### src/rtl/haar_load_pkg.sv
// ---------------------------------------------------------------------------
// haar_load_pkg
//   Shared definitions for the Haar cascade ROM load sequencer.
//   - load_state_e : sequencer FSM states (IDLE/ISSUE/DRAIN/DONE)
//   - stage layout constants (classifiers, params per classifier, thresholds)
//   - MAX_ROM_LATENCY : deepest ROM read pipeline the sequencer tracks
//   - width_of()   : $clog2 that never returns 0, so 1-entry ranges still
//                    get a 1-bit signal
// ---------------------------------------------------------------------------
package haar_load_pkg;

    typedef enum logic [1:0] {
        IDLE  = 2'd0,
        ISSUE = 2'd1,
        DRAIN = 2'd2,
        DONE  = 2'd3
    } load_state_e;

    localparam int unsigned CLASSIFIERS_PER_STAGE = 10;
    localparam int unsigned PARAMS_PER_CLASSIFIER = 19;
    localparam int unsigned THRESHOLDS_PER_STAGE  = 3;
    localparam int unsigned STAGE_WORDS_DEFAULT   =
        CLASSIFIERS_PER_STAGE * PARAMS_PER_CLASSIFIER + THRESHOLDS_PER_STAGE;
    localparam int unsigned MAX_ROM_LATENCY       = 4;

    function automatic int unsigned width_of(input int unsigned n);
        return (n > 1) ? $clog2(n) : 1;
    endfunction

endpackage

### src/rtl/haar_load_addr_gen.sv
// ---------------------------------------------------------------------------
// haar_load_addr_gen
//   Stage/index counters for the ROM load and the stage*STRIDE+index address.
//   Ports:
//     clk, rst_n  : clock, asynchronous active-low reset
//     clear       : return both counters to 0 (new load)
//     advance     : one address consumed this cycle; step the counters
//     stage/index : current counter values (address being offered)
//     addr        : ROM address for the current counters (combinational)
//     last        : current address is the final one of the final stage
//   The index counts 0..STRIDE-1 so a per-stage checksum slot is included
//   when STRIDE = STAGE_WORDS + 1. Counters stop on the last address rather
//   than wrapping past the final stage.
// ---------------------------------------------------------------------------
module haar_load_addr_gen
    import haar_load_pkg::*;
#(
    parameter int unsigned ADDR_WIDTH = 10,
    parameter int unsigned NUM_STAGES = 3,
    parameter int unsigned STRIDE     = STAGE_WORDS_DEFAULT,
    parameter int unsigned SW         = width_of(NUM_STAGES),
    parameter int unsigned IW         = width_of(STRIDE)
) (
    input  logic                  clk,
    input  logic                  rst_n,
    input  logic                  clear,
    input  logic                  advance,
    output logic [SW-1:0]         stage,
    output logic [IW-1:0]         index,
    output logic [ADDR_WIDTH-1:0] addr,
    output logic                  last
);

    logic [SW-1:0] stage_q, stage_d;
    logic [IW-1:0] index_q, index_d;
    logic          index_wrap;

    assign index_wrap = (index_q == IW'(STRIDE - 1));
    assign last       = index_wrap && (stage_q == SW'(NUM_STAGES - 1));

    always_comb begin
        stage_d = stage_q;
        index_d = index_q;
        if (clear) begin
            stage_d = '0;
            index_d = '0;
        end else if (advance && !last) begin
            if (index_wrap) begin
                index_d = '0;
                stage_d = stage_q + SW'(1);
            end else begin
                index_d = index_q + IW'(1);
            end
        end
    end

    always_ff @(posedge clk or negedge rst_n) begin
        if (!rst_n) begin
            stage_q <= '0;
            index_q <= '0;
        end else begin
            stage_q <= stage_d;
            index_q <= index_d;
        end
    end

    assign stage = stage_q;
    assign index = index_q;
    assign addr  = ADDR_WIDTH'(stage_q) * ADDR_WIDTH'(STRIDE) + ADDR_WIDTH'(index_q);

endmodule

### src/rtl/haar_rom_load_sequencer.sv
// ---------------------------------------------------------------------------
// haar_rom_load_sequencer
//   Time-multiplexes one single-port classifier ROM to load every Haar
//   cascade stage's parameters into the per-stage register files, then
//   raises ready.
//   Ports:
//     clk_fpga, reset_fpga : clock, asynchronous active-low reset
//     start                : pulse, (re)load all stages; ignored while busy
//     busy / ready / error : load in progress / all loaded cleanly / bad sum
//     rom_address, rom_q   : registered ROM address, ROM read data
//     wr_en, wr_stage, wr_index, wr_data : register-file write port
//     stage_done           : 1-cycle pulse as each stage finishes
//     dbg_state            : current FSM state (load_state_e encoding)
//   Build option: HAAR_LOAD_CHECKSUM_EN adds one mod-256 checksum word after
//   each stage's region; it is read, compared, never written. Without it the
//   regions are packed and error is held at 0.
//
//   Handshake: there is no backpressure. start is a single-cycle request
//   accepted only in IDLE/DONE; each wr_en cycle carries one valid word that
//   the register file must take in that cycle.
// ---------------------------------------------------------------------------
module haar_rom_load_sequencer
    import haar_load_pkg::*;
#(
    parameter int unsigned ADDR_WIDTH  = 10,
    parameter int unsigned DATA_WIDTH  = 8,
    parameter int unsigned NUM_STAGES  = 3,
    parameter int unsigned STAGE_WORDS = STAGE_WORDS_DEFAULT,
    parameter int unsigned ROM_LATENCY = 1
) (
    input  logic                               clk_fpga,
    input  logic                               reset_fpga,
    input  logic                               start,
    output logic                               busy,
    output logic                               ready,
    output logic                               error,
    output logic [ADDR_WIDTH-1:0]              rom_address,
    input  logic [DATA_WIDTH-1:0]              rom_q,
    output logic                               wr_en,
    output logic [width_of(NUM_STAGES)-1:0]    wr_stage,
    output logic [width_of(STAGE_WORDS)-1:0]   wr_index,
    output logic [DATA_WIDTH-1:0]              wr_data,
    output logic                               stage_done,
    output logic [1:0]                         dbg_state
);

`ifdef HAAR_LOAD_CHECKSUM_EN
    localparam int unsigned STRIDE = STAGE_WORDS + 1;
`else
    localparam int unsigned STRIDE = STAGE_WORDS;
`endif
    localparam int unsigned SW = width_of(NUM_STAGES);
    localparam int unsigned IW = width_of(STRIDE);
    localparam int unsigned OW = width_of(STAGE_WORDS);

    if (ROM_LATENCY < 1 || ROM_LATENCY > MAX_ROM_LATENCY) begin : g_bad_latency
        $error("ROM_LATENCY must be 1..%0d", MAX_ROM_LATENCY);
    end

    // Tag travelling alongside each ROM read.
    typedef struct packed {
        logic          valid;
        logic [SW-1:0] stage;
        logic [IW-1:0] index;
    } tag_t;

    load_state_e           state_q, state_d;
    logic [ADDR_WIDTH-1:0] rom_address_q, rom_address_d;
    tag_t                  iss_q, iss_d;
    tag_t                  pipe_q [ROM_LATENCY];
    tag_t                  pipe_d [ROM_LATENCY];
    tag_t                  tail;

    logic                  start_accept;
    logic                  issue;
    logic                  upstream_valid;
    logic [SW-1:0]         gen_stage;
    logic [IW-1:0]         gen_index;
    logic [ADDR_WIDTH-1:0] gen_addr;
    logic                  gen_last;

    assign start_accept = start && ((state_q == IDLE) || (state_q == DONE));
    assign issue        = (state_q == ISSUE);

    haar_load_addr_gen #(
        .ADDR_WIDTH (ADDR_WIDTH),
        .NUM_STAGES (NUM_STAGES),
        .STRIDE     (STRIDE),
        .SW         (SW),
        .IW         (IW)
    ) u_addr_gen (
        .clk     (clk_fpga),
        .rst_n   (reset_fpga),
        .clear   (start_accept),
        .advance (issue),
        .stage   (gen_stage),
        .index   (gen_index),
        .addr    (gen_addr),
        .last    (gen_last)
    );

    // Anything still in flight ahead of the tail. When this is clear the
    // tail holds the final read, so the next edge lands in DONE.
    always_comb begin
        upstream_valid = iss_q.valid;
        for (int i = 0; i < int'(ROM_LATENCY) - 1; i++) begin
            upstream_valid = upstream_valid | pipe_q[i].valid;
        end
    end

    always_comb begin
        state_d = state_q;
        case (state_q)
            IDLE, DONE: if (start) state_d = ISSUE;
            ISSUE:      if (gen_last) state_d = DRAIN;
            DRAIN:      if (!upstream_valid) state_d = DONE;
            default:    state_d = IDLE;
        endcase
    end

    // The issue register is aligned with rom_address; the following
    // ROM_LATENCY-deep shift aligns the tag with rom_q.
    always_comb begin
        rom_address_d = rom_address_q;
        iss_d         = '0;
        if (issue) begin
            rom_address_d = gen_addr;
            iss_d.valid   = 1'b1;
            iss_d.stage   = gen_stage;
            iss_d.index   = gen_index;
        end
        pipe_d[0] = iss_q;
        for (int i = 1; i < int'(ROM_LATENCY); i++) begin
            pipe_d[i] = pipe_q[i-1];
        end
    end

    always_ff @(posedge clk_fpga or negedge reset_fpga) begin
        if (!reset_fpga) begin
            state_q       <= IDLE;
            rom_address_q <= '0;
            iss_q         <= '0;
            for (int i = 0; i < int'(ROM_LATENCY); i++) pipe_q[i] <= '0;
        end else begin
            state_q       <= state_d;
            rom_address_q <= rom_address_d;
            iss_q         <= iss_d;
            for (int i = 0; i < int'(ROM_LATENCY); i++) pipe_q[i] <= pipe_d[i];
        end
    end

    assign tail = pipe_q[ROM_LATENCY-1];

`ifdef HAAR_LOAD_CHECKSUM_EN
    logic       csum_word;
    logic [7:0] sum_q, sum_d;
    logic       error_q, error_d;

    if (DATA_WIDTH < 8) begin : g_bad_width
        $error("checksum needs DATA_WIDTH >= 8");
    end

    // Index STAGE_WORDS is the checksum slot at the end of each region.
    assign csum_word  = tail.valid && (tail.index == IW'(STAGE_WORDS));
    assign wr_en      = tail.valid && !csum_word;
    assign stage_done = csum_word;

    always_comb begin
        sum_d   = sum_q;
        error_d = error_q;
        if (start_accept) begin
            sum_d   = '0;
            error_d = 1'b0;
        end else if (wr_en) begin
            sum_d = sum_q + rom_q[7:0];
        end else if (csum_word) begin
            sum_d = '0;
            if (rom_q[7:0] != sum_q) error_d = 1'b1;
        end
    end

    always_ff @(posedge clk_fpga or negedge reset_fpga) begin
        if (!reset_fpga) begin
            sum_q   <= '0;
            error_q <= 1'b0;
        end else begin
            sum_q   <= sum_d;
            error_q <= error_d;
        end
    end

    assign error = error_q;
`else
    assign wr_en      = tail.valid;
    assign stage_done = tail.valid && (tail.index == IW'(STAGE_WORDS - 1));
    assign error      = 1'b0;
`endif

    assign wr_stage    = tail.stage;
    assign wr_index    = OW'(tail.index);
    assign wr_data     = wr_en ? rom_q : '0;
    assign rom_address = rom_address_q;
    assign busy        = (state_q == ISSUE) || (state_q == DRAIN);
    assign ready       = (state_q == DONE) && !error;
    assign dbg_state   = state_q;

endmodule
### config.mk
export PLATFORM = ihp-sg13g2
export DESIGN_NAME = haar_rom_load_sequencer
export DESIGN_NICKNAME = d
export VERILOG_FILES = /design/src/rtl/haar_load_pkg.sv /design/src/rtl/haar_load_addr_gen.sv /design/src/rtl/haar_rom_load_sequencer.sv
export SDC_FILE = /design/constraint.sdc
export NUM_CORES = 1
export LEC_CHECK = 0
export ABC_AREA = 1
export BUFFER_PORTS_ARGS = -buffer_cell sg13g2_buf_2
export CORE_UTILIZATION = 40
export CTS_CLUSTER_DIAMETER = 200
export CTS_CLUSTER_SIZE = 8
export DETAILED_ROUTE_END_ITERATION = 7
export MAX_ROUTING_LAYER = Metal4
export SLEW_MARGIN = 20
export SYNTH_ARGS = -nofsm -noshare
export SYNTH_HDL_FRONTEND = slang
export SYNTH_SLANG_ARGS = --single-unit
### constraint.sdc
create_clock -name clk_fpga -period 1.13 [get_ports clk_fpga]
set_input_delay 0.226 -clock clk_fpga [delete_from_list [all_inputs] [get_ports clk_fpga]]
set_output_delay 0.226 -clock clk_fpga [all_outputs]
set_load 0.01 [all_outputs]
# Word level (Yosys, flattened, before mapping)
# Cells that the tools add are included.
totals:
  output_inout_bits: 35
  elab_cells: 48
  input_bits: 11
  register_bits: 44
classes:
  mux: 12
  n_addsub: 3
  mul: 1
  n_eq_ne: 9
  reduce_logical: 13
op_table:
  columns: ["operator", "count"]
  rows:
  - ["$mux W8", 4]
  - ["$eq A8 B8 Y1 const B", 2]
  - ["$mux W2", 6]
  - ["$mux W11", 1]
  - ["$add A10 B8 Y10", 1]
  - ["$mul A2 B8 Y10 const B", 1]
  - ["$add A8 B1 Y8 const B", 1]
  - ["$eq A2 B2 Y1 const B", 3]
  - ["$ne A2 B2 Y1 const B", 3]
  - ["$pmux W2 S3", 1]
  - ["$logic_and A1 B1 Y1", 4]
  - ["$reduce_bool A2 Y1", 2]
  - ["$reduce_and A3 Y1", 1]
  - ["$add A2 B1 Y2 const B", 1]
  - ["$eq A2 B1 Y1 const B", 1]
  - ["$logic_not A2 Y1", 1]
  - ["$logic_or A1 B1 Y1", 2]
  - ["$reduce_and A2 Y1", 1]
  - ["$reduce_or A2 Y1", 1]
  - ["$logic_not A1 Y1", 1]

# Logic depth before layout (Yosys ltp)
# Gate-level depths: netlist of run 1.
depth:
  depth_word: 6
  depth_mapped: 10
  mapped_depth_nobuf: 10

# Modules after synthesis
# Synthesis of run 1 repeated with hierarchy kept, for this count alone.
unflattened:
  cells_unflattened: 201
  area_unflattened_um2: 3654.2
by_module_without_submodules:
  columns: ["module", "seq_area_each_um2", "instances", "cells_per_inst", "area_each_um2"]
  rows:
  - ["haar_rom_load_sequencer", 1665.6, 1, 100, 2309.7]
  - ["haar_load_addr_gen", 489.9, 1, 101, 1344.5]

# Worst setup path after synthesis of run 1
# Ideal clock, no wire load.
synth_timing:
  path_type: "register to register"
  startpoint: "register u_addr_gen.index_q[1], in the netlist u_addr_gen.index[1]"
  endpoint: "register u_addr_gen.index_q[7], in the netlist u_addr_gen.index[7]"
  period_less_slack_ns: 1.005
  stages_incl_launch_ff: 9
  setup_ns: 0.128
  arrival_ns: 0.876
  path_buffers: 0
  t_required_ns: 1.002
  slack_ns: 0.125
  cell_sequence: "dfrbpq_1 -> nand2_1 -> nor2_1 -> nand3_1 -> nor2_1 -> nand2_1 -> xnor2_1 -> nand3_1 -> o21ai_1"
synth_between:
  elab_chain_cells: 5
  word_cells_on_any_way: 9
  cone_classes: "add/sub (1); eq/ne (1); mux (3); reduce/logical (4)"
synth_rtl:
  columns: ["item", "line_no", "text"]
  rows:
  - ["start: declaration", "haar_load_addr_gen.sv:35", "logic [IW-1:0] index_q, index_d;"]
  - ["start signal: assignment", "haar_load_addr_gen.sv:63", "index_q <= index_d;"]
  - ["branches (longest 5 deep; another with $add A8 B1 Y8)", null, null]
# Several ways; the timed one is not identified. The select of a mux whose other input is x is not followed.
# A chain may end at the register's enable or synchronous reset.

# Worst setup path in the final report of run 1
layout_timing:
  startpoint: "register u_addr_gen.index_q[1], in the netlist u_addr_gen.index[1]"
  endpoint: "register u_addr_gen.stage_q[0], in the netlist u_addr_gen.stage[0]"
layout_between:
  elab_chain_cells: 6
  word_cells_on_any_way: 7
  cone_classes: "eq/ne (1); reduce/logical (6)"
layout_rtl:
  columns: ["item", "line_no", "text"]
  rows:
  - ["$eq A8 B8 Y1 *", "haar_load_addr_gen.sv:38", "assign index_wrap = (index_q == IW'(STRIDE - 1));"]
  - ["$logic_and A1 B1 Y1", "haar_load_addr_gen.sv:39", "assign last = index_wrap && (stage_q == SW'(NUM_STAGES - 1));"]
  - ["$logic_not A1 Y1", "haar_load_addr_gen.sv:47", "end else if (advance && !last) begin"]
  - ["$logic_and A1 B1 Y1", "haar_load_addr_gen.sv:47", null]
  - ["$reduce_bool A2 Y1 (no line)", null, null]
  - ["$reduce_and A2 Y1 (no line) *", null, null]
  - ["end signal: assignment", "haar_load_addr_gen.sv:62", "stage_q <= stage_d;"]
  - ["end: declaration", "haar_load_addr_gen.sv:34", "logic [SW-1:0] stage_q, stage_d;"]
# Every way passes the cells marked *; elsewhere a longest branch is shown, timed or not.

==> flow_metrics.py, run 1 <==
metrics = {
    "grt": {
        "largest_net_degree_at_the_start_of_global_routing": 9,
        "grt-ovfl-total": 0,
        "track_usage_pct": 7.48,
        "grt_first_pass_wirelength_mm": 10.2,
        "vias_in_the_first_global_route": 1672,
        "initial_antenna_violation_count": 0,
    },
    "cts": {
        "cts-root-buf": "buf_4",
        "numClockSinks": 44,
        "cts_made_buffers": 9,
        "cts-hold-fix-buffers": 0,
        "number_of_buffers_on_the_longest_clock_path": 2,
        "worst_setup_hold_path_clk_slew_ns": 0.05,
        "tritoncts": "done",
        "cts_max_level": 3,
        "insertion_delay_ns": 0.23,
    },
    "sta": {
        "number_of_max_fanout_violations_in_the_final_report": 0,
        "achievable-frequency_mhz": 889,
        "timing_max_transition_violations_final": 0,
        "hold_violations": 0,
        "timing.final.crit_period_ns": 1.13,
        "whs_ns": 0.195,
        "final.setup.tns_ns": 0,
        "setup_ws_ns": 0.00487,
        "setup_repair_after_global_routing_missed_its_margin": "true",
        "clock-skew-final_ns": 0.00508,
        "setup_viol": 0,
        "tightestPinTransition_ns": 0.198,
        "worst_slew_margin_rel_pct": 92.1,
        "period_utilization_pct": 99.6,
    },
    "die": {
        "n_tap_cell": 0,
        "starting_density_pct": 42.1,
        "die_h_um": 130,
        "ios": 46,
        "die_area_um2": 16800,
        "core_area_um2": 8530,
        "std_cell_rows": 24,
        "die_w_um": 130,
    },
    "critical_path": {
        "cp_cell_sequence": "buf_2 -> inv_1 -> nand2_2 -> nor4_2 -> buf_1 -> nand3b_1 -> o21ai_1 -> a21oi_1",
        "worstPathBufferInverterCount": 3,
        "worstSetupStartpointType": "register",
        "cp_slowest_cell": "dfrbpq_2",
        "critPathMaxStageDelay_ns": 0.20,
        "critPathMaxFanout": 4,
        "cp_top_family": "simple AND/OR/NAND/NOR gates",
        "timing_worst_setup_path_type": "reg2reg",
        "crit_required_ns": 1.24,
        "arrival_ns": 1.23,
        "critical_path.endpoint_type": "register",
    },
    "placement": {
        "dp_hpwl_mm": 5.02,
        "gp_congestion": 0.670,
        "dpl.cell_count": 283,
        "buffers_on_ports": 44,
        "detailedPlace.worstSlack_ns": -0.0301,
        "placedInstanceArea_um2": 4160,
    },
    "logic_synthesis": {
        "synthesis.area_per_instance_um2": 16.5,
        "netlist_area_before_placement_um2": 3590,
        "mappedNetlistNets": 229,
        "synth-seq-area-share_pct": 60.0,
        "instance_count_of_the_mapped_netlist": 218,
        "synth_cell_types": 24,
        "synth.largest_area_cell": "dfrbpq_1",
        "synth-warning-count": 1,
        "synth.area.top_cells": "dfrbpq_1, nand2_1, inv_1",
        "synth_seq_cells": 44,
        "synth_top_cell_area_share_pct": 60.0,
    },
    "drt": {
        "avgViaCountPerCell": 5.24,
        "route.final.wire_length_mm": 6.43,
        "routed-via-count": 1644,
        "routed_wire_length_per_instance_um": 20.5,
        "ant_nets": 0,
        "drc_errors": 0,
        "detail_route.iter0.violations": 61,
        "detailedRoute.firstPassIterationCount": 4,
    },
    "final_layout": {
        "num-fill-cells": 510,
        "layout_overhead_on_the_synthesized_area_pct": 26.0,
        "fin_util_pct": 53.0,
        "post_layout_nonfiller_instances": 314,
        "antenna_cells_inserted": 0,
        "drive_above_1_share_pct": 30.9,
        "final_design_area_no_fill_um2": 4530,
        "final_nets": 323,
    },
    "power": {
        "pwr_density_nw_per_um2": 1170,
        "vdd_drop_max_mv": 11.2,
        "leakage_nw": 270,
        "p_total_mw": 5.31,
    },
    "run_status": {
        "outcome": "complete, no violations",
    },
    "hold_path": {
        "hold_path.class": "reg2reg",
    },
    "flow_run": {
        "max-cap-violations": 0,
    },
}
## kinds of logic (layout without fill, tap and decap cells)
| kind of cell | Yosys count | in the layout | synth area share (%) |
|---|---|---|---|
| compound gates | 25 | 25 | 6.31 |
| xor+xnor | 6 | 6 | 2.42 |
| simple gates | 98 | 98 | 23.2 |
| other cells | 1 | 1 | 0.202 |
| buf+inv | 44 | 140 | 7.83 |
| flops | 44 | 44 | 60.0 |
## registers in the layout (all words and copies together), names as in the netlist, 2 cells and up
register	flops
iss_q	10
rom_address	10
u_addr_gen.index	8
wr_index	8
dbg_state	2
u_addr_gen.stage	2
wr_stage	2
## cells in the mapped netlist
master,number
dfrbpq_1,44
inv_1,35
nand2_1,32
nor2_1,24
nand3_1,18
o21ai_1,16
a21oi_1,9
nand2_2,9
xnor2_1,4
buf_1,3
inv_2,3
nand4_1,3
nor2b_1,3
nand3b_1,2
nor3_1,2
nor4_1,2
xor2_1,2
buf_2,1
buf_4,1
buf_8,1
nand2b_1,1
nor2_2,1
nor4_2,1
tielo,1
## cell usage in the layout, fill, tap and decap left out, drive strengths merged, types with 4 or more instances in the layout
cell type,n
dfrbpq,44
o21ai,16
nand2,41
a21oi,9
xnor2,4
nor2,25
buf,98
nand3,18
inv,42
## layer usage
metal / wire [um] / up-vias / track usage (%)
Metal1: - / 912 / -
Metal2: 3470 / 726 / 13.1
Metal3: 2920 / 6 / 8.92
Metal4: 31 / 0 / 0
Metal5: 0 / - / -
## what timing repair did
action                     4_1_cts  5_1_grt
setup endpoints to repair        4       20
resized for setup                3       21
setup buffers                    4       15
pin swaps                        2       12
## worst reg2reg max path, stage by stage (launching register included)
cell	delay (ns)
dfrbpq_2	0.20
buf_2	0.09
inv_1	0.05
nand2_2	0.06
nor4_2	0.16
buf_1	0.12
nand3b_1	0.16
o21ai_1	0.13
a21oi_1	0.05
## worst paths after layout
path,cells past startpoint,slack (ns),endpoint,from
min,0,0.20,wr_index[5]$_DFF_PN0_,iss_q[5]$_DFF_PN0_
min in group asynchronous,1,0.25,iss_q[7]$_DFF_PN0_,reset_fpga
max in group asynchronous,2,0.61,iss_q[3]$_DFF_PN0_,reset_fpga
min reg2reg,0,0.20,wr_index[5]$_DFF_PN0_,iss_q[5]$_DFF_PN0_
max reg2reg,8,0.005,u_addr_gen.stage[0]$_DFFE_PN0P_,u_addr_gen.index[1]$_DFFE_PN0P_
max,8,0.005,u_addr_gen.stage[0]$_DFFE_PN0P_,u_addr_gen.index[1]$_DFFE_PN0P_
## area by class of cell
cell class	count	area [um2]	share of cell area [%]
Sequential cell	44	2170	47.9
Multi-Input combinational cell	129	1200	26.4
Timing Repair Buffer	89	782	17.3
Inverter	38	220	4.85
Clock buffer	9	131	2.89
Clock inverter	4	21.8	0.481
Tie cell	1	7.26	0.160
## where the power goes
group	internal, mW	switching [mW]
clock network	0.303	0.322
registers	2.92	0.210
logic	0.670	0.885
Note: power is estimated with default switching activity, not from simulation.
==> run 2, diff against run 1 <==
--- a/config.mk
+++ b/config.mk
@@ -15,4 +15,5 @@
 export SLEW_MARGIN = 20
 export SYNTH_ARGS = -nofsm -noshare
 export SYNTH_HDL_FRONTEND = slang
+export SYNTH_HIERARCHICAL = 1
 export SYNTH_SLANG_ARGS = --single-unit
==> run 2 against run 1 <==
Sequential power shrank 21%. Non-clock buffer count shrank 8. Combinational power shrank 26%. Worst setup slack gained 0.033 ns. Clock power grew 7.9%. Synthesized cell count shrank 7.8%. Hold slack lost 0.0055 ns. First-iteration DRC count grew 64%. Synthesized area grew 1.7%. Utilization shrank 1.1 points. Register-to-register slack gained 0.03 ns.
==> flow_metrics.py, run 2 <==
metrics = {
    "run_status": {
        "outcome": "complete, no violations",
    },
    "cts": {
        "numClockSinks": 44,
        "number_of_buffers_on_the_longest_clock_path": 2,
        "cts_max_level": 3,
        "cts_made_buffers": 9,
        "insertion_delay_ns": 0.22,
        "cts-root-buf": "buf_4",
        "worst_setup_hold_path_clk_slew_ns": 0.05,
        "cts-hold-fix-buffers": 0,
        "tritoncts": "done",
    },
    "power": {
        "p_total_mw": 4.30,
        "vdd_drop_max_mv": 5.39,
        "leakage_nw": 281,
        "pwr_density_nw_per_um2": 961,
    },
    "sta": {
        "setup_viol": 0,
        "achievable-frequency_mhz": 916,
        "tightestPinTransition_ns": 0.232,
        "timing_max_transition_violations_final": 0,
        "number_of_max_fanout_violations_in_the_final_report": 0,
        "period_utilization_pct": 96.6,
        "setup_repair_after_global_routing_missed_its_margin": "true",
        "worst_slew_margin_rel_pct": 90.7,
        "setup_ws_ns": 0.0382,
        "timing.final.crit_period_ns": 1.09,
        "final.setup.tns_ns": 0,
        "hold_violations": 0,
        "clock-skew-final_ns": 0.00871,
    },
    "flow_run": {
        "max-cap-violations": 0,
    },
    "grt": {
        "initial_antenna_violation_count": 0,
        "vias_in_the_first_global_route": 1600,
        "grt-ovfl-total": 0,
        "largest_net_degree_at_the_start_of_global_routing": 9,
        "track_usage_pct": 6.96,
        "grt_first_pass_wirelength_mm": 9.62,
    },
    "final_layout": {
        "drive_above_1_share_pct": 29.9,
        "final_nets": 300,
        "final_design_area_no_fill_um2": 4480,
        "layout_overhead_on_the_synthesized_area_pct": 22.5,
        "post_layout_nonfiller_instances": 294,
        "mostFrequentLayoutCells": "buf_2, dfrbpq_1, buf_1, inv_1, nand2_1",
        "mostFrequentLayoutCell": "buf_2",
        "antenna_cells_inserted": 0,
    },
    "critical_path": {
        "critPathMaxFanout": 6,
        "timing_worst_setup_path_type": "reg2reg",
        "reg2regPathDepth": 10,
        "worstSetupStartpointType": "register",
        "critical_path.endpoint_type": "register",
        "arrival_ns": 1.20,
        "crit_required_ns": 1.24,
    },
    "drt": {
        "detail_route.iter0.violations": 100,
        "detailedRoute.firstPassIterationCount": 4,
        "routed-via-count": 1520,
        "avgViaCountPerCell": 5.17,
        "ant_nets": 0,
        "routed_wire_length_per_instance_um": 20.6,
        "route.final.wire_length_mm": 6.06,
        "drc_errors": 0,
    },
    "logic_synthesis": {
        "synthesis.area_per_instance_um2": 18.2,
        "yosys-top-cells-count": "dfrbpq_1, nand2_1, inv_1",
        "synth-seq-area-share_pct": 59.0,
        "instance_count_of_the_mapped_netlist": 201,
        "synth_cell_types": 27,
        "synth-warning-count": 4,
        "synth.largest_area_cell": "dfrbpq_1",
        "synth_top_cell_area_share_pct": 59.0,
        "synth.area.top_cells": "dfrbpq_1, nand2_1, mux2_1",
        "synth_seq_cells": 44,
        "netlist_area_before_placement_um2": 3650,
        "mappedNetlistNets": 212,
        "post-synth-top-count-cell": "dfrbpq_1",
        "synth_top_flop_cell": "dfrbpq_1",
    },
    "die": {
        "core_area_um2": 8620,
        "std_cell_rows": 24,
        "starting_density_pct": 42.4,
        "ios": 46,
        "die_w_um": 131,
        "n_tap_cell": 0,
        "die_area_um2": 17100,
        "die_h_um": 131,
    },
    "hold_path": {
        "holdPathStages": 0,
        "hold_path.class": "reg2reg",
    },
    "placement": {
        "placedInstanceArea_um2": 4220,
        "detailedPlace.worstSlack_ns": 0.00727,
        "buffers_on_ports": 44,
        "dp_hpwl_mm": 4.70,
        "dpl.cell_count": 273,
        "gp_congestion": 0.661,
    },
}
run 2: kinds of logic (layout without fill, tap and decap cells):
logic type | count (synthesis) | in the layout | share of synthesized area [%]
DFF | 44 | 44 | 59.0
AOI/OAI and AO/OA | 15 | 15 | 3.72
other | 1 | 1 | 0.199
xor gates and xnor gates | 13 | 13 | 5.16
buffers and inverters | 31 | 124 | 6.65
muxes | 10 | 10 | 5.01
and+or+nand+nor | 87 | 87 | 20.3
run 2: worst paths after layout:
check	endpoint	start	slack, ns
hold reg to reg	wr_index[6]$_DFF_PN0_	iss_q[6]$_DFF_PN0_	0.19
setup reg to reg	rom_address[8]$_DFFE_PN0P_	u_addr_gen/index[1]$_DFFE_PN0P_	0.04
hold / removal	wr_index[6]$_DFF_PN0_	iss_q[6]$_DFF_PN0_	0.19
max in group asynchronous	dbg_state[0]$_DFFE_PN0P_	reset_fpga	0.58
min in group asynchronous	u_addr_gen/index[1]$_DFFE_PN0P_	reset_fpga	0.24
setup / recovery	rom_address[8]$_DFFE_PN0P_	u_addr_gen/index[1]$_DFFE_PN0P_	0.04
run 2: layout make-up:
class / count / area (um2)
Clock buffer: 12 / 152
Timing Repair Buffer: 81 / 700
Clock inverter: 4 / 21.8
Inverter: 27 / 156
Sequential cell: 44 / 2170
Fill cell: 499 / 4140
Tie cell: 1 / 7.26
Multi-Input combinational cell: 125 / 1270
run 2: routing by layer:
layer	wire length, um	global-route usage (%)	up-vias
Metal5	0	-	-
Metal1	-	-	849
Metal3	2710	8.10	20
Metal2	3180	12.2	651
Metal4	178	0.164	0
run 2: power breakdown:
part | internal [mW] | total (mW) | switching, mW
clock network | 0.333 | 0.673 | 0.340
logic | 0.520 | 1.15 | 0.631
registers | 2.40 | 2.48 | 0.0823
total | 3.25 | 4.30 | 1.05
run 2: per-stage QoR:
step,hold WS [ns],utilization (%)
after CTS,0.192,51.1
after floorplan,0.184,-
after global placement,0.184,49.0
final,0.190,51.9
after global routing,0.201,51.9
after detailed placement,0.184,49.0
run 2: timing repair:
item                                    CTS  global route
resized for setup                         2            14
pin swaps                                 0            10
setup buffers                             0             5
endpoints found under the setup margin    6            13
run 2: worst max-delay path, stage by stage, from the launching register on:
cell      delay, ns
dfrbpq_2       0.22
nor2_1         0.07
o21ai_1        0.11
nand3_1        0.13
nor2b_2        0.09
nand2_2        0.07
nand2_2        0.05
nand2_2        0.05
nand2_2        0.03
nand2_1        0.05
mux2_1         0.11
==> run 3, diff against run 2 <==
--- a/config.mk
+++ b/config.mk
@@ -15,5 +15,4 @@
 export SLEW_MARGIN = 20
 export SYNTH_ARGS = -nofsm -noshare
 export SYNTH_HDL_FRONTEND = slang
-export SYNTH_HIERARCHICAL = 1
 export SYNTH_SLANG_ARGS = --single-unit
==> constraint.sdc (replaced) <==
create_clock -name clk_fpga -period 1.3 [get_ports clk_fpga]
set_input_delay 0.26 -clock clk_fpga [delete_from_list [all_inputs] [get_ports clk_fpga]]
set_output_delay 0.26 -clock clk_fpga [all_outputs]
set_load 0.01 [all_outputs]
==> run 3 against run 2 <==
Combinational power barely moved. Final cell count decreased by 1.0%. Critical path depth fell by 6. Global-route usage rose by 0.23 points. Final area down 5.1%. Register-to-register slack better by 0.11 ns. Worst setup slack better by 0.10 ns. Critical endpoint is now stage_done. Largest cell class unchanged.
==> flow_metrics.py, run 3 (synthesis results as in run 1) <==
metrics = {
    "grt": {
        "largest_net_degree_at_the_start_of_global_routing": 9,
        "vias_in_the_first_global_route": 1607,
        "initial_antenna_violation_count": 0,
        "grt-ovfl-total": 0,
        "grt_first_pass_wirelength_mm": 9.76,
        "track_usage_pct": 7.19,
    },
    "cts": {
        "cts-hold-fix-buffers": 0,
        "post_cts_resized": 0,
        "cts-root-buf": "buf_4",
        "number_of_buffers_on_the_longest_clock_path": 2,
        "cts_max_level": 3,
        "numClockSinks": 44,
        "tritoncts": "done",
        "worst_setup_hold_path_clk_slew_ns": 0.04,
        "cts_made_buffers": 9,
        "insertion_delay_ns": 0.23,
    },
    "drt": {
        "ant_nets": 0,
        "routed-via-count": 1549,
        "route.final.wire_length_mm": 5.98,
        "wire_length_on_metal3_mm": 2.83,
        "routed_wire_length_per_instance_um": 20.6,
        "length_of_routed_wiring_on_metal2_mm": 3.06,
        "avgViaCountPerCell": 5.32,
        "detail_route.iter0.violations": 106,
        "wl_metal4_um": 87,
        "detailedRoute.firstPassIterationCount": 4,
        "drc_errors": 0,
    },
    "power": {
        "sequentialPowerShare_pct": 60.9,
        "power_spent_charging_and_discharging_nets_mw": 1.16,
        "internal_power_mw": 3.25,
        "power.share.switching_pct": 26.4,
        "vdd_drop_max_mv": 10.9,
        "power.share.clock_pct": 12.5,
        "leakage_nw": 284,
        "comb_power_share_pct": 26.6,
        "pwr_density_nw_per_um2": 1040,
        "p_total_mw": 4.42,
    },
    "sta": {
        "timing_max_transition_violations_final": 0,
        "timing.final.crit_period_ns": 1.16,
        "period_utilization_pct": 89.1,
        "tightestPinTransition_ns": 0.233,
        "setup_viol": 0,
        "number_of_max_fanout_violations_in_the_final_report": 0,
        "hold_violations": 0,
        "achievable-frequency_mhz": 863,
        "worst_slew_margin_rel_pct": 90.7,
        "clock-skew-final_ns": 0.00535,
        "setup_repair_after_global_routing_missed_its_margin": "false",
        "final.setup.tns_ns": 0,
    },
    "die": {
        "die_w_um": 130,
        "starting_density_pct": 42.1,
        "n_tap_cell": 0,
        "core_area_um2": 8530,
        "std_cell_rows": 24,
        "die_area_um2": 16800,
        "die_h_um": 130,
        "ios": 46,
    },
    "final_layout": {
        "mostFrequentLayoutCell": "buf_2",
        "num-fill-cells": 523,
        "fin_util_pct": 49.8,
        "mostFrequentLayoutCells": "buf_2, dfrbpq_1, inv_1, nand2_1, nor2_1",
        "post_layout_nonfiller_instances": 291,
        "final_nets": 300,
        "layout_overhead_on_the_synthesized_area_pct": 18.2,
        "drive_above_1_share_pct": 24.4,
        "antenna_cells_inserted": 0,
    },
    "placement": {
        "dp_hpwl_mm": 4.71,
        "gp_congestion": 0.675,
        "dpl.cell_count": 277,
        "buffers_on_ports": 44,
    },
    "critical_path": {
        "timing_worst_setup_path_type": "reg2out",
        "crit_required_ns": 1.04,
        "critical_path.endpoint_type": "output port",
        "critPathMaxFanout": 2,
        "worstSetupStartpointType": "register",
        "arrival_ns": 0.90,
    },
    "hold_path": {
        "hold_path.class": "reg2reg",
    },
    "flow_run": {
        "max-cap-violations": 0,
    },
    "run_status": {
        "outcome": "complete, no violations",
    },
}
## run 3: changes by cell type in the layout (fill, tap and decap cells not counted), moves of 3 or more
cell / before / now
xnor2_1: 9 / 4
dfrbpq_1: 38 / 44
dfrbpq_2: 6 / 0
mux2_1: 9 / 0
inv_1: 28 / 39
buf_2: 53 / 47
nand2_1: 26 / 32
nand3_1: 11 / 18
o21ai_1: 8 / 16
nor2b_1: 14 / 3
buf_1: 30 / 18
nor2_2: 4 / 1
nor2_1: 13 / 24
## run 3: final timing paths
check	startpoint	endpoint	slack, ns	cells after the start
worst max-delay path	wr_index[4]$_DFF_PN0_	stage_done	0.14	4
worst min-delay path	iss_q[2]$_DFF_PN0_	wr_index[2]$_DFF_PN0_	0.20	0
worst max register to register	u_addr_gen.index[0]$_DFFE_PN0P_	u_addr_gen.stage[0]$_DFFE_PN0P_	0.15	6
worst min register to register	iss_q[2]$_DFF_PN0_	wr_index[2]$_DFF_PN0_	0.20	0
max in group asynchronous	reset_fpga	wr_index[2]$_DFF_PN0_	0.69	3
min in group asynchronous	reset_fpga	u_addr_gen.index[7]$_DFFE_PN0P_	0.26	1
## run 3: routing by layer
metal   global-route usage (%)  up-vias  share of wire [%]
Metal1                       -      864                  -
Metal2                    12.4      664                 51
Metal3                    8.67       21                 47
Metal4                       0        0                1.5
Metal5                       -        -                  0
## run 3: power groups by stage
stage	Sequential (mW)	Combinational (mW)	Clock (mW)
4_1_cts	2.70	1.19	0.572
3_5_place_dp	2.72	1.19	0
5_1_grt	2.74	1.32	0.627
3_3_place_gp	2.71	1.18	0
2_1_floorplan	2.74	0.680	0
6_report	2.69	1.18	0.551
## run 3: final cells by class
class                   count  area (um2)  share of cell area (%)
multi-input cells         129        1150                    27.0
tie cells                   1        7.26                   0.171
inverters                  38         212                    5.00
flip-flops and latches     44        2160                    50.7
repair buffers             66         572                    13.5
clock inverters             4        21.8                   0.513
clock buffers               9         131                    3.08
## run 3: what timing repair did
action	CTS	global route
hold endpoints to repair	0	0
setup buffers	0	1
setup endpoints to repair	0	1
## run 3: worst max-delay path, stage by stage (launching register included)
cell and delay, ns:
dfrbpq_1 0.18, nor4_1 0.14, nand3_1 0.10, nor4_1 0.13
buf_2 0.12
## run 3: per-stage QoR
step | setup WS [ns] | area (um2) | hold slack, ns
4_1_cts | 0.0887 | 4230 | 0.196
6_report | 0.141 | 4250 | 0.195
3_5_place_dp | 0.106 | 4080 | 0.184
3_3_place_gp | 0.117 | 4080 | 0.184
5_1_grt | 0.0137 | 4250 | 0.200
2_1_floorplan | 0.295 | 3590 | 0.184
